Note: the PDK is modified. The flow below ran on ASAP7 with modified .lib files, in which the cells' delays, pin capacitances and power were randomly rescaled. The results are therefore not those of the original ASAP7. The other PDK files (.lef, .gds, wire RC) are unchanged.

**src/rtl/pipe_pkg.sv**
```systemverilog
// rtl/pipe_pkg.sv - pipeline controller state encodings and control words
package pipe_pkg;

    typedef enum logic [1:0] {
        ST_RUN      = 2'd0,
        ST_HAZARD   = 2'd1,
        ST_FLUSH    = 2'd2,
        ST_MEM_WAIT = 2'd3
    } pipe_state_t;

    typedef struct packed {
        logic pc_en;
        logic ifid_en;
        logic ifid_flush;
        logic idex_bubble;
        logic back_en;
    } pipe_ctrl_t;

    // Reset loads NOPs into both front registers while everything is held
    localparam pipe_ctrl_t CTRL_RESET      = '{pc_en: 1'b0, ifid_en: 1'b0, ifid_flush: 1'b1, idex_bubble: 1'b1, back_en: 1'b0};
    localparam pipe_ctrl_t CTRL_FREEZE     = '{pc_en: 1'b0, ifid_en: 1'b0, ifid_flush: 1'b0, idex_bubble: 1'b0, back_en: 1'b0};
    localparam pipe_ctrl_t CTRL_FLUSH      = '{pc_en: 1'b1, ifid_en: 1'b1, ifid_flush: 1'b1, idex_bubble: 1'b0, back_en: 1'b1};
    localparam pipe_ctrl_t CTRL_BUBBLE     = '{pc_en: 1'b0, ifid_en: 1'b0, ifid_flush: 1'b0, idex_bubble: 1'b1, back_en: 1'b1};
    localparam pipe_ctrl_t CTRL_FETCH_MISS = '{pc_en: 1'b0, ifid_en: 1'b1, ifid_flush: 1'b1, idex_bubble: 1'b0, back_en: 1'b1};
    localparam pipe_ctrl_t CTRL_NORMAL     = '{pc_en: 1'b1, ifid_en: 1'b1, ifid_flush: 1'b0, idex_bubble: 1'b0, back_en: 1'b1};

endpackage

```
**src/rtl/pipeline_ctrl_if.sv**
```systemverilog
// rtl/pipeline_ctrl_if.sv - hazard/memory status in, pipeline enables out
interface pipeline_ctrl_if #(parameter int CNT_W = 16);
    logic             hazard_stall_in;
    logic             branch_taken_in;
    logic             imem_ready_in;
    logic             dmem_req_in;
    logic             dmem_ready_in;
    logic             pc_en_out;
    logic             ifid_en_out;
    logic             ifid_flush_out;
    logic             idex_bubble_out;
    logic             back_en_out;
    logic [1:0]       state_out;
    logic [CNT_W-1:0] stall_count_out;
    logic             deadlock_out;

    modport master (
        output hazard_stall_in, branch_taken_in, imem_ready_in, dmem_req_in, dmem_ready_in,
        input  pc_en_out, ifid_en_out, ifid_flush_out, idex_bubble_out, back_en_out,
        input  state_out, stall_count_out, deadlock_out
    );

    modport slave (
        input  hazard_stall_in, branch_taken_in, imem_ready_in, dmem_req_in, dmem_ready_in,
        output pc_en_out, ifid_en_out, ifid_flush_out, idex_bubble_out, back_en_out,
        output state_out, stall_count_out, deadlock_out
    );
endinterface

```
**src/rtl/sat_counter.sv**
```systemverilog
// rtl/sat_counter.sv - saturating up-counter with synchronous clear
module sat_counter #(
    parameter int WIDTH = 16
) (
    input  logic             clk,
    input  logic             inc,
    input  logic             clear,
    output logic [WIDTH-1:0] count
);

    always_ff @(negedge clk) begin
        if (clear) begin
            count <= '0;
        end else if (inc && (count != '1)) begin
            count <= count + WIDTH'(1);
        end
    end

endmodule

```
**src/rtl/pipeline_ctrl.sv**
```systemverilog
// rtl/pipeline_ctrl.sv - 5-stage pipeline stall/flush/freeze controller
module pipeline_ctrl
    import pipe_pkg::*;
#(
    parameter int FLUSH_CYCLES = 1,
    parameter int STALL_LIMIT  = 255,
    parameter int CNT_W        = 16
) (
    input  logic            clk,
    input  logic            reset,
    pipeline_ctrl_if.slave  bus
);

    localparam logic [2:0] FLUSH_RELOAD = 3'(FLUSH_CYCLES - 1);
    localparam logic [7:0] HZ_LIMIT     = 8'(STALL_LIMIT);

    pipe_state_t state, state_nx;
    logic [2:0]  flush_cnt, flush_nx;
    logic [7:0]  hz_cnt, hz_nx;
    logic        deadlock, dead_nx;
    logic        memwait, flushing;
    pipe_ctrl_t  ctrl;

    assign memwait  = bus.dmem_req_in & ~bus.dmem_ready_in;
    // flush_cnt survives a memwait freeze, so a pending flush resumes afterwards
    assign flushing = bus.branch_taken_in | (flush_cnt != 3'd0);

    always_ff @(negedge clk) begin
        if (!reset) begin
            state     <= ST_RUN;
            flush_cnt <= 3'd0;
            hz_cnt    <= 8'd0;
            deadlock  <= 1'b0;
        end else begin
            state     <= state_nx;
            flush_cnt <= flush_nx;
            hz_cnt    <= hz_nx;
            deadlock  <= dead_nx;
        end
    end

    always_comb begin
        state_nx = ST_RUN;
        flush_nx = flush_cnt;
        hz_nx    = hz_cnt;
        dead_nx  = deadlock;
        if (memwait) begin
            state_nx = ST_MEM_WAIT;
        end else begin
            if (!bus.hazard_stall_in) begin
                hz_nx = 8'd0;
            end
            if (flushing) begin
                flush_nx = bus.branch_taken_in ? FLUSH_RELOAD : flush_cnt - 3'd1;
                state_nx = (flush_nx != 3'd0) ? ST_FLUSH : ST_RUN;
            end else if (bus.hazard_stall_in) begin
                state_nx = ST_HAZARD;
                if (hz_cnt != HZ_LIMIT) begin
                    hz_nx = hz_cnt + 8'd1;
                end
                if (hz_nx == HZ_LIMIT) begin
                    dead_nx = 1'b1;
                end
            end
        end
    end

    always_comb begin
        ctrl = CTRL_NORMAL;
        if (!reset) begin
            ctrl = CTRL_RESET;
        end else if (memwait) begin
            ctrl = CTRL_FREEZE;
        end else if (flushing) begin
            ctrl = CTRL_FLUSH;
        end else if (bus.hazard_stall_in) begin
            ctrl = CTRL_BUBBLE;
        end else if (!bus.imem_ready_in) begin
            ctrl = CTRL_FETCH_MISS;
        end
    end

    assign bus.pc_en_out       = ctrl.pc_en;
    assign bus.ifid_en_out     = ctrl.ifid_en;
    assign bus.ifid_flush_out  = ctrl.ifid_flush;
    assign bus.idex_bubble_out = ctrl.idex_bubble;
    assign bus.back_en_out     = ctrl.back_en;
    assign bus.state_out       = state;
    assign bus.deadlock_out    = deadlock;

    sat_counter #(.WIDTH(CNT_W)) u_stall_cnt (
        .clk   (clk),
        .inc   (~ctrl.pc_en),
        .clear (~reset),
        .count (bus.stall_count_out)
    );

endmodule
```
**src/flat_wrapper.sv**
```systemverilog
// flat-port wrapper written by rule: the top's interface ports become plain ports
module pipeline_ctrl_flat import pipe_pkg::*;
#(
    parameter int FLUSH_CYCLES = 1,
    parameter int STALL_LIMIT  = 255,
    parameter int CNT_W        = 16
)
  (clk, reset, bus_hazard_stall_in, bus_branch_taken_in, bus_imem_ready_in, bus_dmem_req_in, bus_dmem_ready_in, bus_pc_en_out, bus_ifid_en_out, bus_ifid_flush_out, bus_idex_bubble_out, bus_back_en_out, bus_state_out, bus_stall_count_out, bus_deadlock_out);
  pipeline_ctrl_if #(.CNT_W(CNT_W)) bus_i ();
  input  logic clk;
  input  logic reset;
  input wire logic [$bits(bus_i.hazard_stall_in)-1:0] bus_hazard_stall_in;
  input wire logic [$bits(bus_i.branch_taken_in)-1:0] bus_branch_taken_in;
  input wire logic [$bits(bus_i.imem_ready_in)-1:0] bus_imem_ready_in;
  input wire logic [$bits(bus_i.dmem_req_in)-1:0] bus_dmem_req_in;
  input wire logic [$bits(bus_i.dmem_ready_in)-1:0] bus_dmem_ready_in;
  output wire logic [$bits(bus_i.pc_en_out)-1:0] bus_pc_en_out;
  output wire logic [$bits(bus_i.ifid_en_out)-1:0] bus_ifid_en_out;
  output wire logic [$bits(bus_i.ifid_flush_out)-1:0] bus_ifid_flush_out;
  output wire logic [$bits(bus_i.idex_bubble_out)-1:0] bus_idex_bubble_out;
  output wire logic [$bits(bus_i.back_en_out)-1:0] bus_back_en_out;
  output wire logic [$bits(bus_i.state_out)-1:0] bus_state_out;
  output wire logic [$bits(bus_i.stall_count_out)-1:0] bus_stall_count_out;
  output wire logic [$bits(bus_i.deadlock_out)-1:0] bus_deadlock_out;
  assign bus_i.hazard_stall_in = bus_hazard_stall_in;
  assign bus_i.branch_taken_in = bus_branch_taken_in;
  assign bus_i.imem_ready_in = bus_imem_ready_in;
  assign bus_i.dmem_req_in = bus_dmem_req_in;
  assign bus_i.dmem_ready_in = bus_dmem_ready_in;
  assign bus_pc_en_out = bus_i.pc_en_out;
  assign bus_ifid_en_out = bus_i.ifid_en_out;
  assign bus_ifid_flush_out = bus_i.ifid_flush_out;
  assign bus_idex_bubble_out = bus_i.idex_bubble_out;
  assign bus_back_en_out = bus_i.back_en_out;
  assign bus_state_out = bus_i.state_out;
  assign bus_stall_count_out = bus_i.stall_count_out;
  assign bus_deadlock_out = bus_i.deadlock_out;
  pipeline_ctrl #(.FLUSH_CYCLES(FLUSH_CYCLES), .STALL_LIMIT(STALL_LIMIT), .CNT_W(CNT_W)) u_core (.clk(clk), .reset(reset), .bus(bus_i));
endmodule
```
**config.mk**
```make
export PLATFORM = asap7
export DESIGN_NAME = pipeline_ctrl_flat
export DESIGN_NICKNAME = d
export VERILOG_FILES = /design/src/rtl/pipe_pkg.sv /design/src/rtl/pipeline_ctrl_if.sv /design/src/rtl/sat_counter.sv /design/src/rtl/pipeline_ctrl.sv /design/src/flat_wrapper.sv
export SDC_FILE = /design/constraint.sdc
export NUM_CORES = 1
export LEC_CHECK = 0
export ABC_AREA = 1
export BUFFER_PORTS_ARGS = -buffer_cell BUFx4_ASAP7_75t_R
export CELL_PAD_IN_SITES_DETAIL_PLACEMENT = 0
export CELL_PAD_IN_SITES_GLOBAL_PLACEMENT = 1
export CORE_MARGIN = 1.5
export CORE_UTILIZATION = 35
export CORNER = TC
export DETAILED_ROUTE_END_ITERATION = 8
export GPL_ROUTABILITY_DRIVEN = 1
export GPL_TIMING_DRIVEN = 0
export PLACE_DENSITY = 0.71
export SLEW_MARGIN = 25
export SYNTH_ARGS = -nofsm -noshare
export SYNTH_HDL_FRONTEND = slang
export SYNTH_SLANG_ARGS = --single-unit
export TC_NLDM_LIB_FILES = /design/modified/asap7sc7p5t_AO_RVT_TT_nldm_211120.lib /design/modified/asap7sc7p5t_INVBUF_RVT_TT_nldm_220122.lib /design/modified/asap7sc7p5t_OA_RVT_TT_nldm_211120.lib /design/modified/asap7sc7p5t_SIMPLE_RVT_TT_nldm_211120.lib /design/modified/asap7sc7p5t_SEQ_RVT_TT_nldm_220123.lib
```
**constraint.sdc**
```tcl
# times in ps, capacitances in fF
create_clock -name clk -period 560 [get_ports clk]
set_input_delay 56 -clock clk [delete_from_list [all_inputs] [get_ports clk]]
set_output_delay 56 -clock clk [all_outputs]
set_load 3 [all_outputs]
```
**asap7_excerpts/config.mk**
```make
# From asap7/config.mk (excerpt)
# The design's config.mk overrides what is set with ?=.
export DONT_USE_CELLS          = *x1p*_ASAP7* *xp*_ASAP7*
export DONT_USE_CELLS          += SDF* ICG*
export IO_PLACER_H             ?= M4
export IO_PLACER_V             ?= M5
export MIN_ROUTING_LAYER       ?= M2
export MIN_CLK_ROUTING_LAYER   ?= M4
export MAX_ROUTING_LAYER       ?= M7
```
**asap7_excerpts/tech.lef**
```lef
# From asap7/lef/asap7_tech_1x_201209.lef (excerpt)
LAYER M1
  TYPE ROUTING ;
  DIRECTION VERTICAL ;
  PITCH 0.036 ;
  WIDTH 0.018 ;
END M1
LAYER M2
  TYPE ROUTING ;
  DIRECTION HORIZONTAL ;
  WIDTH 0.018 ;
  PITCH 0.045 0.036 ;
END M2
LAYER M3
  TYPE ROUTING ;
  DIRECTION VERTICAL ;
  PITCH 0.036 ;
  WIDTH 0.018 ;
END M3
LAYER M4
  TYPE ROUTING ;
  DIRECTION HORIZONTAL ;
  PITCH 0.048 ;
  WIDTH 0.024 ;
END M4
LAYER M5
  TYPE ROUTING ;
  DIRECTION VERTICAL ;
  PITCH 0.048 ;
  WIDTH 0.024 ;
END M5
LAYER M6
  TYPE ROUTING ;
  DIRECTION HORIZONTAL ;
  PITCH 0.064 ;
  WIDTH 0.032 ;
END M6
LAYER M7
  TYPE ROUTING ;
  DIRECTION VERTICAL ;
  PITCH 0.064 ;
  WIDTH 0.032 ;
  TYPE ROUTING ;
  DIRECTION VERTICAL ;
END M7
# From asap7/lef/asap7sc7p5t_28_R_1x_220121a.lef (excerpt)
SITE asap7sc7p5t
  CLASS CORE ;
  SIZE 0.054 BY 0.270 ;
END asap7sc7p5t
```
**asap7_excerpts/setRC.tcl**
```tcl
# From asap7/setRC.tcl (excerpt)
# kohm/um and fF/um, for estimates until the routed wires are extracted.
set_layer_rc -layer M2 -resistance 4.62311E-02 -capacitance 1.84542E-01
set_layer_rc -layer M3 -resistance 3.63251E-02 -capacitance 1.53955E-01
set_layer_rc -layer M4 -resistance 2.03083E-02 -capacitance 1.89434E-01
set_layer_rc -layer M5 -resistance 1.93005E-02 -capacitance 1.71593E-01
set_layer_rc -layer M6 -resistance 1.18619E-02 -capacitance 1.76146E-01
set_layer_rc -layer M7 -resistance 1.25311E-02 -capacitance 1.47030E-01
set_wire_rc -signal -resistance 3.23151E-02 -capacitance 1.73323E-01
set_wire_rc -clock -resistance 5.13971E-02 -capacitance 1.44549E-01
```
**asap7_excerpts/modified/cells.lib**
```liberty
/* modified .lib: these are not the original PDK's values */
/* Excerpt of the modified library that the flow read. Cells: for some kinds of gate, the type with
   the most total area after synthesis of the first run. The tables are samples, cut to their first
   index points. Units and nominal conditions, the same in each file, are given once. Everything
   else is left out. */
/* /design/modified/asap7sc7p5t_AO_RVT_TT_nldm_211120.lib (modified) */
library (asap7sc7p5t_AO_RVT_TT_nldm_211120) {
  delay_model : table_lookup;
  capacitive_load_unit (1,ff);
  leakage_power_unit : "1pW";
  time_unit : "1ps";
  voltage_unit : "1V";
  nom_voltage : 0.7;
  lu_table_template (delay_template_7x7_x1) {
    variable_1 : input_net_transition;
    variable_2 : total_output_net_capacitance;
  }
  cell (AO21x1_ASAP7_75t_R) {
    area : 0.08748;
    leakage_power () {
      value : 92.2131;
    }
    pin (Y) {
      direction : output;
      function : "(A1 * A2) + (B)";
      max_capacitance : 46.08;
      timing () {
        related_pin : "A1";
        timing_sense : positive_unate;
        timing_type : combinational;
        cell_rise (delay_template_7x7_x1) {
          index_1 ("5, 10");
          index_2 ("0.72, 1.44");
          values ( \
            "22.2136, 26.5736", \
            "23.6896, 28.0475" \
          );
        }
      }
    }
    pin (A1) {
      direction : input;
      capacitance : 0.478181;
    }
    pin (A2) {
      direction : input;
      capacitance : 0.490217;
    }
    pin (B) {
      direction : input;
      capacitance : 0.490834;
    }
  }
}
/* /design/modified/asap7sc7p5t_INVBUF_RVT_TT_nldm_220122.lib (modified) */
library (asap7sc7p5t_INVBUF_RVT_TT_nldm_211120) {
  lu_table_template (delay_template_7x7_x1) {
    variable_1 : input_net_transition;
    variable_2 : total_output_net_capacitance;
  }
  cell (BUFx12f_ASAP7_75t_R) {
    area : 0.26244;
    leakage_power () {
      value : 974.069;
    }
    pin (Y) {
      direction : output;
      function : "A";
      max_capacitance : 368.64;
      timing () {
        related_pin : "A";
        timing_sense : positive_unate;
        timing_type : combinational;
        cell_rise (delay_template_7x7_x1) {
          index_1 ("5, 10, 20");
          index_2 ("5.76, 11.52, 23.04");
          values ( \
            "10.6303, 12.4426, 15.5903", \
            "11.8727, 13.6829, 16.8339", \
            "14.1358, 15.9373, 19.0906" \
          );
        }
      }
    }
    pin (A) {
      direction : input;
      capacitance : 2.17888;
    }
  }
  cell (INVx1_ASAP7_75t_R) {
    area : 0.04374;
    leakage_power () {
      value : 44.5082;
    }
    pin (Y) {
      direction : output;
      function : "!A";
      max_capacitance : 46.08;
      timing () {
        related_pin : "A";
        timing_sense : negative_unate;
        timing_type : combinational;
        cell_rise (delay_template_7x7_x1) {
          index_1 ("5, 10, 20");
          index_2 ("0.72, 1.44");
          values ( \
            "9.18651, 13.0889", \
            "11.5701, 15.4491", \
            "15.419, 20.3072" \
          );
        }
      }
    }
    pin (A) {
      direction : input;
      capacitance : 0.712917;
    }
  }
}
/* /design/modified/asap7sc7p5t_OA_RVT_TT_nldm_211120.lib (modified) */
library (asap7sc7p5t_OA_RVT_TT_nldm_211120) {
  lu_table_template (delay_template_7x7_x1) {
    variable_1 : input_net_transition;
    variable_2 : total_output_net_capacitance;
  }
  cell (OAI21x1_ASAP7_75t_R) {
    area : 0.11664;
    leakage_power () {
      value : 169.503;
    }
    pin (Y) {
      direction : output;
      function : "(!A1 * !A2) + (!B)";
      max_capacitance : 46.08;
      timing () {
        related_pin : "A1";
        timing_sense : negative_unate;
        timing_type : combinational;
        cell_rise (delay_template_7x7_x1) {
          index_1 ("5, 10, 20");
          index_2 ("0.72, 1.44");
          values ( \
            "8.05865, 10.2815", \
            "9.24191, 11.4871", \
            "11.6963, 14.0579" \
          );
        }
      }
    }
    pin (A1) {
      direction : input;
      capacitance : 0.934416;
    }
    pin (A2) {
      direction : input;
      capacitance : 0.800097;
    }
    pin (B) {
      direction : input;
      capacitance : 1.05058;
    }
  }
}
/* /design/modified/asap7sc7p5t_SIMPLE_RVT_TT_nldm_211120.lib (modified) */
library (asap7sc7p5t_SIMPLE_RVT_TT_nldm_211120) {
  lu_table_template (delay_template_7x7_x1) {
    variable_1 : input_net_transition;
    variable_2 : total_output_net_capacitance;
  }
  power_lut_template (power_template_7x7_x1) {
    variable_1 : input_transition_time;
    variable_2 : total_output_net_capacitance;
  }
  cell (AND2x2_ASAP7_75t_R) {
    area : 0.08748;
    leakage_power () {
      value : 121.327;
    }
    pin (Y) {
      direction : output;
      function : "(A * B)";
      max_capacitance : 92.16;
      timing () {
        related_pin : "A";
        timing_sense : positive_unate;
        timing_type : combinational;
        cell_rise (delay_template_7x7_x1) {
          index_1 ("5, 10, 20");
          index_2 ("1.44, 2.88, 5.76");
          values ( \
            "15.1086, 17.8946, 22.7351", \
            "16.0504, 18.828, 23.6871", \
            "17.8454, 20.6182, 25.4649" \
          );
        }
      }
      internal_power () {
        related_pin : "B";
        rise_power (power_template_7x7_x1) {
          index_1 ("5, 10");
          index_2 ("1.44, 2.88, 5.76");
          values ( \
            "0.119066, 0.124456, 0.129976", \
            "0.116766, 0.122097, 0.127743" \
          );
        }
      }
    }
    pin (A) {
      direction : input;
      capacitance : 0.376994;
    }
    pin (B) {
      direction : input;
      capacitance : 0.410531;
    }
  }
  cell (NAND2x1_ASAP7_75t_R) {
    area : 0.08748;
    leakage_power () {
      value : 118.606;
    }
    pin (Y) {
      direction : output;
      function : "(!A) + (!B)";
      max_capacitance : 46.08;
      timing () {
        related_pin : "A";
        timing_sense : negative_unate;
        timing_type : combinational;
        cell_rise (delay_template_7x7_x1) {
          index_1 ("5, 10");
          index_2 ("0.72, 1.44");
          values ( \
            "7.36774, 9.47232", \
            "8.58567, 10.7593" \
          );
        }
      }
      internal_power () {
        related_pin : "B";
        rise_power (power_template_7x7_x1) {
          index_1 ("5, 10");
          index_2 ("0.72, 1.44");
          values ( \
            "0.1842, 0.191528", \
            "0.176954, 0.182695" \
          );
        }
      }
    }
    pin (A) {
      direction : input;
      capacitance : 0.901067;
    }
    pin (B) {
      direction : input;
      capacitance : 0.901201;
    }
  }
  cell (NOR2x1_ASAP7_75t_R) {
    area : 0.08748;
    leakage_power () {
      value : 59.0852;
    }
    pin (Y) {
      direction : output;
      function : "(!A * !B)";
      max_capacitance : 46.08;
      timing () {
        related_pin : "A";
        timing_sense : negative_unate;
        timing_type : combinational;
        cell_rise (delay_template_7x7_x1) {
          index_1 ("5, 10");
          index_2 ("0.72, 1.44, 2.88");
          values ( \
            "12.2499, 15.953, 23.2483", \
            "14.2345, 17.9669, 25.3" \
          );
        }
      }
    }
    pin (A) {
      direction : input;
      capacitance : 1.00136;
    }
    pin (B) {
      direction : input;
      capacitance : 1.01718;
    }
  }
  cell (OR3x1_ASAP7_75t_R) {
    area : 0.08748;
    leakage_power () {
      value : 118.544;
    }
    pin (Y) {
      direction : output;
      function : "(A) + (B) + (C)";
      max_capacitance : 46.08;
      timing () {
        related_pin : "A";
        timing_sense : positive_unate;
        timing_type : combinational;
        cell_rise (delay_template_7x7_x1) {
          index_1 ("5, 10");
          index_2 ("0.72, 1.44, 2.88");
          values ( \
            "14.3691, 17.6742, 23.9552", \
            "16.1788, 19.4777, 25.7686" \
          );
        }
      }
    }
    pin (A) {
      direction : input;
      capacitance : 0.579679;
    }
    pin (B) {
      direction : input;
      capacitance : 0.542001;
    }
    pin (C) {
      direction : input;
      capacitance : 0.542281;
    }
  }
  cell (XNOR2x2_ASAP7_75t_R) {
    area : 0.16038;
    leakage_power () {
      value : 307.498;
    }
    pin (Y) {
      direction : output;
      function : "(A * B) + (!A * !B)";
      max_capacitance : 92.16;
      timing () {
        related_pin : "A";
        timing_sense : positive_unate;
        timing_type : combinational;
        when : "B";
        cell_rise (delay_template_7x7_x1) {
          index_1 ("5, 10, 20");
          index_2 ("1.44, 2.88, 5.76");
          values ( \
            "18.5456, 21.6754, 27.0504", \
            "19.5234, 22.6529, 28.0289", \
            "21.4274, 24.5464, 29.9024" \
          );
        }
      }
    }
    pin (A) {
      direction : input;
      capacitance : 1.07965;
    }
    pin (B) {
      direction : input;
      capacitance : 1.04379;
    }
  }
}
/* /design/modified/asap7sc7p5t_SEQ_RVT_TT_nldm_220123.lib (modified) */
library (asap7sc7p5t_SEQ_RVT_TT_nldm_220123) {
  lu_table_template (delay_template_7x7) {
    variable_1 : input_net_transition;
    variable_2 : total_output_net_capacitance;
  }
  power_lut_template (passive_power_template_7x1) {
    variable_1 : input_transition_time;
  }
  cell (DFFLQNx1_ASAP7_75t_R) {
    area : 0.2916;
    leakage_power () {
      value : 234.332;
    }
    pin (QN) {
      direction : output;
      function : "IQN";
      max_capacitance : 46.08;
      timing () {
        related_pin : "CLK";
        timing_sense : non_unate;
        timing_type : falling_edge;
        cell_rise (delay_template_7x7) {
          index_1 ("5, 10, 20");
          index_2 ("0.72, 1.44, 2.88");
          values ( \
            "52.7841, 58.4097, 67.5071", \
            "54.7321, 60.3593, 69.4593", \
            "58.8744, 64.5041, 73.6007" \
          );
        }
      }
    }
    pin (CLK) {
      direction : input;
      capacitance : 0.53366;
      internal_power () {
        when : "(!D * !QN)";
        rise_power (passive_power_template_7x1) {
          index_1 ("5, 10");
          values ( \
            "0.373289, 0.370358" \
          );
        }
      }
    }
    pin (D) {
      direction : input;
      capacitance : 0.619752;
    }
    ff (IQN,IQNN) {
      clocked_on : "!CLK";
      next_state : "!D";
    }
  }
}
```
Results with the modified .lib:
## The excerpt's cells in the synthesized netlist of the first run

Instances and area:

| cell type | count | area of all instances (um^2) |
|---|---|---|
| DFFLQNx1 | 30 | 8.748 |
| NAND2x1 | 35 | 3.062 |
| AND2x2 | 23 | 2.012 |
| OAI21x1 | 14 | 1.633 |
| INVx1 | 32 | 1.400 |
| NOR2x1 | 11 | 0.962 |
| AO21x1 | 7 | 0.612 |
| BUFx12f | 2 | 0.525 |
| XNOR2x2 | 3 | 0.481 |
| OR3x1 | 3 | 0.262 |
| types not in the excerpt (18) | 86 | 10.046 |
| all cells | 246 | 29.743 |

Results with the modified .lib:
==> results.md, run 1 <==
* CTS tree: done
* VDD IR max at 938 uV
* Seq/Total Area, Yosys at 0.294
* Reg power frac at 0.476
* Diodes inserted at 0
* Top post-synthesis cells by area: DFFLQNx1, NAND2x1, AND2x2, AND3x1, OAI21x1
* CP arrival at 492 ps
* Kind of critical path: register to output pin
* Yosys warns at 1
* Pleak at 0.0390 uW
* Commonest cells in the netlist: NAND2x1, INVx1, DFFLQNx1
* Routed WL at 528 um
* CTS H-Tree Depth at 2
* Share of cells above drive strength 1 at 0.442
* Register bit total from synthesis at 30
* Final instance area at 36.5 um^2
* Syn avg cell area at 0.121 um^2
* TritonCTS Buffers at 5
* Skew final at 3.20 ps
* Pin count of the biggest net entering global routing at 11
* Number of nets in the layout at 301
* Port bufs at 29
* Post-synth ARST share at 0
* NetSw at 39.2 uW
* Die area at 149 um^2
* Root cell of the clock tree: BUFx2
* Post-Synthesis Net Count at 253
* Later-pin clock latency in the skew report at 35 ps
* Vias at 1,989
* Dpl cells at 341
* Post-synthesis cell count at 246
* Top-Level Pins at 31
* RSZ-0062 raised after global routing: no
* Die W at 12.2 um
* Finished Layout Cells at 360
* Slew @ Worst Pin at 64.7 ps
* Area of the core at 81.8 um^2
* Status: complete, no violations
* Worst setup EP type: output pin
* Die H at 12.2 um
* Largest area contributor in the netlist: DFFLQNx1
* Routed vias/inst at 5.53
* Final Hold Fails at 0
* Setup TNS at 0 ps
* Distinct cell type count after synthesis at 28
* CTS Buffer Depth at 2
* GPL Wtd Cong at 0.520
* Dominant synthesized flop cell: DFFLQNx1
* Most common cell in the netlist: NAND2x1
* Antenna-violating nets left at 0
* Share of the synthesized area in the top cell type at 0.294
* Drt first-iter violations at 24
* DRC errors left at 0
* Hold WS at 71.8 ps
* Pint at 85.0 uW
* Synthesized area at 29.7 um^2
* Final setup fails at 0
* Num Clock Sinks at 30
* Net Sw Frac at 0.315
* Comb power frac at 0.234
* All-Layer GR Usage at 0.0452
* Pins Over Slew Limit at 0
* Slew headroom at 0.798
* Detailed Place HPWL at 413 um
* Gr ovfl total at 0
* Fin worst setup slack at 12.2 ps
* Min-delay worst type: register to register
* First-pass GRT wire length at 898 um
* Starting Density at 0.364
* Power density over cell area at 3400 nW/um^2
* Critical path peak fanout at 8
* Clock transition at path regs at 18 ps
* Clock power frac at 0.290
* Row cnt at 33
* Max Cap Violations at 0
* DRT Pass-1 Iters at 4
* Dpl ws at 22.9 ps
* Startpoint type of the worst setup path: register
* Number of global-route vias before repair at 2,040
* Placed cell area at 34.6 um^2
* Layout Area Growth over Synthesis at 22.7%
* Routed wire per std cell at 1.47 um
* Data required time of the worst path at 504 ps
worst max-delay path: stages (launching register included):
cell	delay [ps]
DFFLQNx1	71
AND2x4	21
NAND2x2	9
OAI21x1	15
INVx4	15
NAND2x2	9
BUFx12f	13
INVx3	8
BUFx4f	12
final cells by class:
class | count | area [um^2]
Buffer | 7 | 0.889
Clock buffer | 7 | 0.569
Fill cell | 432 | 45.3
Inverter | 40 | 2.00
Multi-Input combinational cell | 169 | 18.3
Sequential cell | 30 | 8.75
Tap cell | 66 | 1.92
Timing Repair Buffer | 41 | 4.02
per-layer routing:
| metal | share of wire | vias up | GRT usage | wire (um) |
|---|---|---|---|---|
| M6 | 0 | 0 | 0 | 0 |
| M5 | 0.030 | 0 | 0.0129 | 16 |
| M3 | 0.47 | 59 | 0.0908 | 249 |
| M7 | 0 | - | 0 | 0 |
| M4 | 0.078 | 20 | 0.0202 | 41 |
| M2 | 0.42 | 1041 | 0.0959 | 220 |
| M1 | - | 869 | - | - |
power groups by stage:
| stage | registers [uW] | clock network [uW] | logic [uW] |
|---|---|---|---|
| 4_1_cts | 59.0 | 37.1 | 26.3 |
| 2_1_floorplan | 61.0 | 0 | 18.6 |
| 5_1_grt | 59.1 | 39.4 | 30.7 |
| 3_5_place_dp | 61.2 | 0 | 24.9 |
| 3_3_place_gp | 61.2 | 0 | 24.9 |
| 6_report | 59.1 | 36.0 | 29.1 |
path summary, 6_finish.rpt:
| kind | start | endpoint | slack [ps] | depth (start not counted) |
|---|---|---|---|---|
| worst min register to register | u_core.bus.deadlock_out | u_core.bus.deadlock_out | 72 | 2 |
| worst max-delay path | u_core.flush_cnt[0] | bus_pc_en_out | 12 | 8 |
| worst max register to register | u_core.u_stall_cnt.count[0] | u_core.u_stall_cnt.count[10] | 299 | 7 |
| worst min-delay path | u_core.bus.deadlock_out | u_core.bus.deadlock_out | 72 | 2 |
timing repair:
item	CTS	global route
hold endpoints to repair	0	0
hold buffers	0	0
endpoints found under the setup margin	1	1
resized for setup	1	7
pin swaps	0	4
setup buffers	4	8
state kept, by name, indices dropped and copies added, names as in the netlist:
register	count
u_core.u_stall_cnt.count	16
u_core.flush_cnt	3
u_core.bus.deadlock_out	1
u_core.bus.state_out	2
u_core.hz_cnt	8
stage by stage:
stage	total power, uW	utilization
5_1_grt	129	0.446
3_5_place_dp	86.1	0.423
6_report	124	0.446
2_1_floorplan	79.7	-
3_3_place_gp	86.1	0.423
4_1_cts	122	0.435
kinds of logic (layout without fill, tap and decap cells):
group           after synthesis  after routing  synth area share
flops                        30             30             0.294
compound gates               33             33             0.120
simple gates                130            130             0.458
xor+xnor                      6              6            0.0324
buf+inv                      47             95            0.0956
placed cells by master (no fill, tap or decap), types with 4 or more instances in the layout:
| cell | count |
|---|---|
| AND2x2 | 21 |
| AND2x4 | 10 |
| AND3x1 | 19 |
| AND3x2 | 9 |
| AO21x1 | 7 |
| BUFx2 | 10 |
| BUFx3 | 12 |
| BUFx4 | 30 |
| DFFLQNx1 | 30 |
| INVx1 | 30 |
| INVx2 | 6 |
| NAND2x1 | 34 |
| NAND2x2 | 4 |
| NAND3x1 | 10 |
| NOR2x1 | 11 |
| OA21x2 | 8 |
| OAI21x1 | 14 |
(Power assumes the default switching activity.)
==> run 2, diff against run 1 <==
Settings changed: ABC_AREA 1 to unset, PLACE_DENSITY 0.71 to 0.73.
Results with the modified .lib:
==> run 2 against run 1 <==
Net effect: die area fell by 15%; worst hold slack improved by 3.0 ps; non-clock buffer count rose by 2; first-iteration DRC count grew 140%; critical path depth is 2 lower; sequential power fell by 3%; routed wire length shrank 15%; largest power group unchanged; setup slack worse by 4.1 ps; combinational power decreased by 35%; sequential share of layout area rose by 5.5 points; critical path type unchanged; via count fell by 10%.
==> results.md, run 2 <==
* Largest area contributor in the netlist: DFFLQNx1
* Area of the core at 66.5 um^2 (-19%)
* Status: complete, no violations
* DRC errors left at 0 (unchanged)
* Share of cells above drive strength 1 at 0.425 (-0.0172)
* Dpl cells at 289 (-15%)
* Die H at 11.2 um (-8.0%)
* Most frequent cells in the layout: INVx1, BUFx4, DFFLQNx1
* Max FFs per register at 16 (unchanged)
* Crit-path max cell delay at 59 ps (-12 ps)
* Port bufs at 30 (+3.4%)
* Final instance area at 29.7 um^2 (-19%)
* Biggest register: u_core.u_stall_cnt.count
* Worst setup EP type: output pin
* Filler Cells Inserted at 383 (-11%)
* Max Cap Violations at 0 (unchanged)
* Most common cell in the netlist: INVx1
* Distinct cell type count after synthesis at 23 (-18%)
* All-Layer GR Usage at 0.0463 (+0.00109)
* Data required time of the worst path at 504 ps (about the same)
* Post-Synthesis Net Count at 206 (-19%)
* CP arrival at 496 ps (+4 ps)
* CTS tree: done
* Top post-synthesis cells by area: DFFLQNx1, OAI21x1, INVx1, OR4x1, BUFx2
* Net Sw Frac at 0.317 (+0.00121)
* Reg power frac at 0.501 (+0.025)
* Critical path peak fanout at 7 (-1)
* Buf+Inv Stages, Crit Path at 3 (-1)
* Syn avg cell area at 0.119 um^2 (-1.2%)
* Clock power frac at 0.335 (+0.045)
* CTS H-Tree Depth at 2 (unchanged)
* Antenna-violating nets left at 0 (unchanged)
* Comb power frac at 0.165 (-0.069)
* Top-Level Pins at 31 (unchanged)
* Number of global-route vias before repair at 1,656 (-19%)
* Critical Path, Cell by Cell: BUFx3 > AND5x2 > OA21x2 > BUFx2 > NOR2x1 > BUFx4
* Worst path top cell family by delay: flip-flops
* Routed wire per std cell at 1.50 um (+2.3%)
* Clock transition at path regs at 20 ps (+3 ps)
* Commonest cells in the netlist: INVx1, DFFLQNx1, BUFx2
* Setup TNS at 0 ps (unchanged)
* Min-delay worst type: register to register
* Pint at 78.4 uW (-7.7%)
* Pin count of the biggest net entering global routing at 11 (unchanged)
* Dominant synthesized flop cell: DFFLQNx1
* Startpoint type of the worst setup path: register
* Later-pin clock latency in the skew report at 36 ps (about the same)
* Final Hold Fails at 0 (unchanged)
* VDD IR max at 1100 uV (+18%)
* Diodes inserted at 0 (unchanged)
* TritonCTS Buffers at 5 (unchanged)
* Gr ovfl total at 0 (unchanged)
* Final setup fails at 0 (unchanged)
* Die area at 126 um^2 (-15%)
* CTS Hold Bufs at 0 (unchanged)
* Die W at 11.2 um (-8.0%)
* CTS Buffer Depth at 2 (unchanged)
* Seq/Total Area, Yosys at 0.368 (+0.0738)
* Share of the synthesized area in the top cell type at 0.368 (+0.0738)
* RSZ-0062 raised after global routing: no
* Register bit total from synthesis at 30 (unchanged)
* Slew headroom at 0.761 (-0.0364)
* Skew final at 3.29 ps (+0.0911 ps)
* First-pass GRT wire length at 755 um (-16%)
* Largest regs: u_core.u_stall_cnt.count x16, u_core.hz_cnt x8, u_core.flush_cnt x3
* Power density over cell area at 3860 nW/um^2 (+14%)
* Finished Layout Cells at 300 (-17%)
* Post-synthesis cell count at 199 (-19%)
* Slew @ Worst Pin at 76.4 ps (+11.7 ps)
* Num Clock Sinks at 30 (unchanged)
* Detailed Place HPWL at 346 um (-16%)
* DRT Pass-1 Iters at 2 (-2)
* Routed WL at 450 um (-15%)
* Pins Over Slew Limit at 0 (unchanged)
* Synthesized area at 23.8 um^2 (-20%)
* Slowest-stage cell, CP: DFFLQNx1
* Drt first-iter violations at 57 (+140%)
* Placed cell area at 28.6 um^2 (-17%)
* Row cnt at 30 (-9.1%)
* Layout Area Growth over Synthesis at 24.9%
* Routed vias/inst at 5.96 (+7.9%)
* Number of nets in the layout at 246 (-18%)
* Kind of critical path: register to output pin
* GPL Wtd Cong at 0.504 (-3.2%)
* Vias at 1,789 (-10%)
* Post-synth ARST share at 0 (unchanged)
* FF-to-FF setup slack at 214 ps (-84 ps)
* Pleak at 0.0317 uW (-19%)
* Starting Density at 0.358 (-0.00596)
* Yosys warns at 1 (unchanged)
* NetSw at 36.3 uW (-7.2%)
* Root cell of the clock tree: BUFx2
* Most common cell after layout, fill and taps aside: INVx1
[run 2: logic make-up (layout without fill, tap and decap cells)]
group,after synthesis,count (layout),share of synthesized area
buffers and inverters,48,89,0.109
AO/OA/AOI/OAI,49,49,0.231
AND/OR/NAND/NOR,67,67,0.259
XOR/XNOR,5,5,0.0337
flip-flops,30,30,0.368
[run 2: metal layers]
metal / track usage / wire length (um)
M2: 0.110 / 202
M3: 0.0826 / 200
M4: 0.0170 / 28
M5: 0.0176 / 19
M6: 0 / 0
M7: 0 / 0
[run 2: worst reg2reg max path, delay by kind of cell, from the launching register on]
kind                   cells  stage delay [ps]
AOI/OAI and AO/OA          2               36
buffers and inverters      2               33
DFF                        1               84
and+or+nand+nor            4              181
[run 2: per-stage QoR]
stage                      util  setup slack (ps)  total power, uW  hold WS (ps)
after CTS                 0.448             0.958              116          74.7
final                     0.447              8.15              115          74.8
after global routing      0.447             0.382              119          77.6
after detailed placement  0.430              3.40             77.7          76.5
after global placement    0.430              2.01             77.7          75.4
after floorplan               -              30.4             71.9          73.7
[run 2: area by class of cell]
type                            count  area [um^2]  area share
Inverter                           31         1.36      0.0457
Sequential cell                    30         8.75       0.295
Timing Repair Buffer               34         3.41       0.115
Tap cell                           60         1.75      0.0589
Clock buffer                        6        0.510      0.0172
Clock inverter                      2        0.146     0.00491
Multi-Input combinational cell    121         12.6       0.425
Buffer                             16         1.17      0.0393
[run 2: worst paths after layout]
kind / cells after the start / end / from
worst max-delay path: 6 / bus_ifid_flush_out / u_core.flush_cnt[1]
worst max register to register: 8 / u_core.u_stall_cnt.count[8] / u_core.u_stall_cnt.count[0]
worst min register to register: 3 / u_core.u_stall_cnt.count[7] / u_core.u_stall_cnt.count[7]
worst min-delay path: 3 / u_core.u_stall_cnt.count[7] / u_core.u_stall_cnt.count[7]
[run 2: power by group through the flow]
stage | Combinational (uW) | Clock (uW) | Sequential [uW]
2_1_floorplan | 12.2 | 0 | 59.8
3_3_place_gp | 17.8 | 0 | 59.9
3_5_place_dp | 17.8 | 0 | 59.9
4_1_cts | 19.2 | 39.7 | 57.5
5_1_grt | 20.0 | 41.5 | 57.6
6_report | 18.9 | 38.4 | 57.5
[run 2: repair_timing]
action | in CTS | in global routing
setup buffers | 4 | 0
cloned | 0 | 0
gates resized for setup | 1 | 0
pin swaps | 1 | 0
setup endpoints to repair | 3 | 1
==> run 3, diff against run 2 <==
Settings changed: PLACE_DENSITY 0.73 to 0.71, SYNTH_HIERARCHICAL set to 1, SYNTH_MINIMUM_KEEP_SIZE set to 0.
Clock period 560 ps to 640 ps, I/O delays scaled along.
Results with the modified .lib:
==> run 3 against run 2 <==
Net effect: synthesized cell count is 0.50% higher; area after synthesis is 7.8% higher; first-iteration DRC count decreased by 81%; cell count increased by 1.7%.
==> results.md, run 3 <==
* Later-pin clock latency in the skew report at 36 ps (about the same)
* Die H at 11.6 um (+2.8%)
* Most common cell after layout, fill and taps aside: DFFLQNx1
* Vias at 1,819 (+1.7%)
* Number of global-route vias before repair at 1,671 (+0.91%)
* Worst setup EP type: output pin
* Row cnt at 31 (+3.3%)
* Port bufs at 30 (unchanged)
* Num Clock Sinks at 30 (unchanged)
* VDD IR max at 875 uV (-21%)
* Min-delay worst type: register to register
* Buf+Inv Stages, Crit Path at 3 (unchanged)
* TritonCTS Buffers at 5 (unchanged)
* Post-synthesis cell count at 200 (+0.50%)
* Seq/Total Area, Yosys at 0.341 (-0.0266)
* Worst path top cell family by delay: simple AND/OR/NAND/NOR gates
* Die W at 11.6 um (+2.8%)
* CTS Buffer Depth at 2 (unchanged)
* Slowest-stage cell, CP: DFFLQNx1
* Detailed Place HPWL at 357 um (+3.1%)
* Routed WL at 466 um (+3.6%)
* Pins Over Slew Limit at 0 (unchanged)
* Multi-input gate area at 15.0 um^2 (+19%)
* Final setup fails at 0 (unchanged)
* Starting Density at 0.359 (+0.00125)
* Dominant synthesized flop cell: DFFLQNx1
* Startpoint type of the worst setup path: register
* GPL Wtd Cong at 0.519 (+3.0%)
* Diodes inserted at 0 (unchanged)
* Biggest register: u_core/u_stall_cnt/count
* Slew @ Worst Pin at 75.1 ps (-1.25 ps)
* Register bit total from synthesis at 30 (unchanged)
* Slew headroom at 0.765 (+0.00392)
* Top post-synthesis cells by area: DFFLQNx1, NOR2x2, OA21x2, NOR2x1, INVx1
* Layout Area Growth over Synthesis at 25.4%
* CTS H-Tree Depth at 2 (unchanged)
* Most frequent cells in the layout: DFFLQNx1, BUFx4, INVx1
* Post-synth ARST share at 0 (unchanged)
* Gr ovfl total at 0 (unchanged)
* Pleak at 0.0335 uW (+5.6%)
* DRC errors left at 0 (unchanged)
* Hold WS at 86.3 ps (+11.6 ps)
* Largest area contributor in the netlist: DFFLQNx1
* Synthesized area at 25.6 um^2 (+7.8%)
* Crit-path max cell delay at 66 ps (+7 ps)
* WL M3 at 219 um (+9.5%)
* Final Hold Fails at 0 (unchanged)
* Number of nets in the layout at 249 (+1.2%)
* Pin count of the biggest net entering global routing at 11 (unchanged)
* RSZ-0062 raised after global routing: no
* Top-Level Pins at 31 (unchanged)
* Max FFs per register at 16 (unchanged)
* Power density over cell area at 3380 nW/um^2 (-12%)
* CP arrival at 564 ps (+68 ps)
* Critical path peak fanout at 3 (-4)
* Most common cell in the netlist: DFFLQNx1
* First-pass GRT wire length at 781 um (+3.4%)
* Largest regs: u_core/u_stall_cnt/count x16, u_core/hz_cnt x8, u_core/flush_cnt x3
* M2 Wirelength at 197 um (-2.5%)
* Skew final at 3.62 ps (+0.328 ps)
* Drt first-iter violations at 11 (-81%)
* Placed cell area at 30.8 um^2 (+7.8%)
* Status: complete, no violations
* Routed wire per std cell at 1.53 um (+1.9%)
* Commonest cells in the netlist: DFFLQNx1, INVx1, OA21x2
* Root cell of the clock tree: BUFx2
* Critical Path, Cell by Cell: INVx1 > OR4x2 > BUFx3 > NOR2x2 > OR2x2 > BUFx4
* Syn avg cell area at 0.128 um^2 (+7.2%)
* Clock transition at path regs at 19 ps (about the same)
* Kind of critical path: register to output pin
* Max Cap Violations at 0 (unchanged)
* Data required time of the worst path at 576 ps (+72 ps)
* DR WL M4 at 36 um (+29%)
* Antenna-violating nets left at 0 (unchanged)
* Post-Synthesis Net Count at 207 (+0.49%)
* Yosys warns at 34 (+33)
* Area of the core at 71.4 um^2 (+7.4%)
* Max layer used: M5
* Share of the synthesized area in the top cell type at 0.341 (-0.0266)
* CTS tree: done
* Share of cells above drive strength 1 at 0.457 (+0.0318)
* CTS Hold Bufs at 0 (unchanged)
* Distinct cell type count after synthesis at 28 (+22%)
* Final instance area at 32.1 um^2 (+8.2%)
* Die area at 134 um^2 (+5.7%)
* Seq. cell area at 8.75 um^2 (unchanged)
* DRT Pass-1 Iters at 2 (unchanged)
* All-Layer GR Usage at 0.0444 (-0.00192)
* Routed vias/inst at 5.96 (about the same)
* Filler Cells Inserted at 372 (-2.9%)
[run 3: changes by cell type after synthesis, sizes merged, moves of 4 or more]
cell	delta
NOR2	+19
OAI21	-11
XNOR2	+9
OA211	-8
OR4	-8
AND2	-7
AND4	+7
BUF	-7
OA21	+5
AOI21	+4
[run 3: power by group]
part / internal, uW / total (uW) / switching (uW)
sequential: 49.2 / 50.2 / 0.948
clock: 17.1 / 39.2 / 22.1
combinational: 8.49 / 19.4 / 10.9
total: 74.8 / 109 / 33.9
[run 3: area by class of cell]
class / count / share of cell area
buffer: 10 / 0.0295
clock buffer: 6 / 0.0213
clock inverter: 2 / 0.00363
inverter: 28 / 0.0399
multi-input combinational: 132 / 0.468
sequential: 30 / 0.272
tap: 62 / 0.0563
timing repair buffer: 35 / 0.109
[run 3: final timing paths]
path | from | endpoint | slack, ps | depth (start not counted)
max | u_core/flush_cnt[2] | bus_idex_bubble_out | 12 | 6
min | u_core/hz_cnt[0] | u_core/hz_cnt[0] | 86 | 3
max reg2reg | u_core/flush_cnt[2] | u_core/u_stall_cnt/count[14] | 319 | 11
min reg2reg | u_core/hz_cnt[0] | u_core/hz_cnt[0] | 86 | 3
[run 3: kinds of logic (layout without fill, tap and decap cells)]
logic type | count (synthesis) | count (layout) | synth area share
compound gates | 33 | 33 | 0.135
xor+xnor | 16 | 16 | 0.104
buf+inv | 38 | 81 | 0.0819
flops | 30 | 30 | 0.341
simple gates | 83 | 83 | 0.338
[run 3: timing repair]
item                                    4_1_cts  5_1_grt
gates cloned                                  0        0
pin swaps                                     2        1
setup buffers                                 5        0
resized for setup                             2        1
endpoints found under the setup margin        2        2
[run 3: metrics by stage]
stage | setup slack [ps] | instances | total power, uW | utilization | setup TNS (ps)
5_1_grt | 0.317 | 305 | 112 | 0.450 | 0
2_1_floorplan | 2.46 | 200 | 65.2 | - | 0
3_5_place_dp | -30.9 | 292 | 70.3 | 0.431 | -153
3_3_place_gp | -30.6 | 292 | 70.4 | 0.431 | -162
6_report | 12.1 | 305 | 109 | 0.450 | 0
4_1_cts | 7.54 | 305 | 110 | 0.450 | 0
[run 3: per-layer routing]
layer,global-route usage,vias up
M2,0.0988,983
M7,0,-
M3,0.0837,78
M6,0,0
M1,-,742
M4,0.0216,16
M5,0.0131,0
[run 3: worst reg2reg max path: cells and delay by family, from the launching register on]
kind,cells,stage delay (ps)
xor+xnor,1,22
flops,1,66
simple gates,5,142
buf+inv,4,63
compound gates,1,13
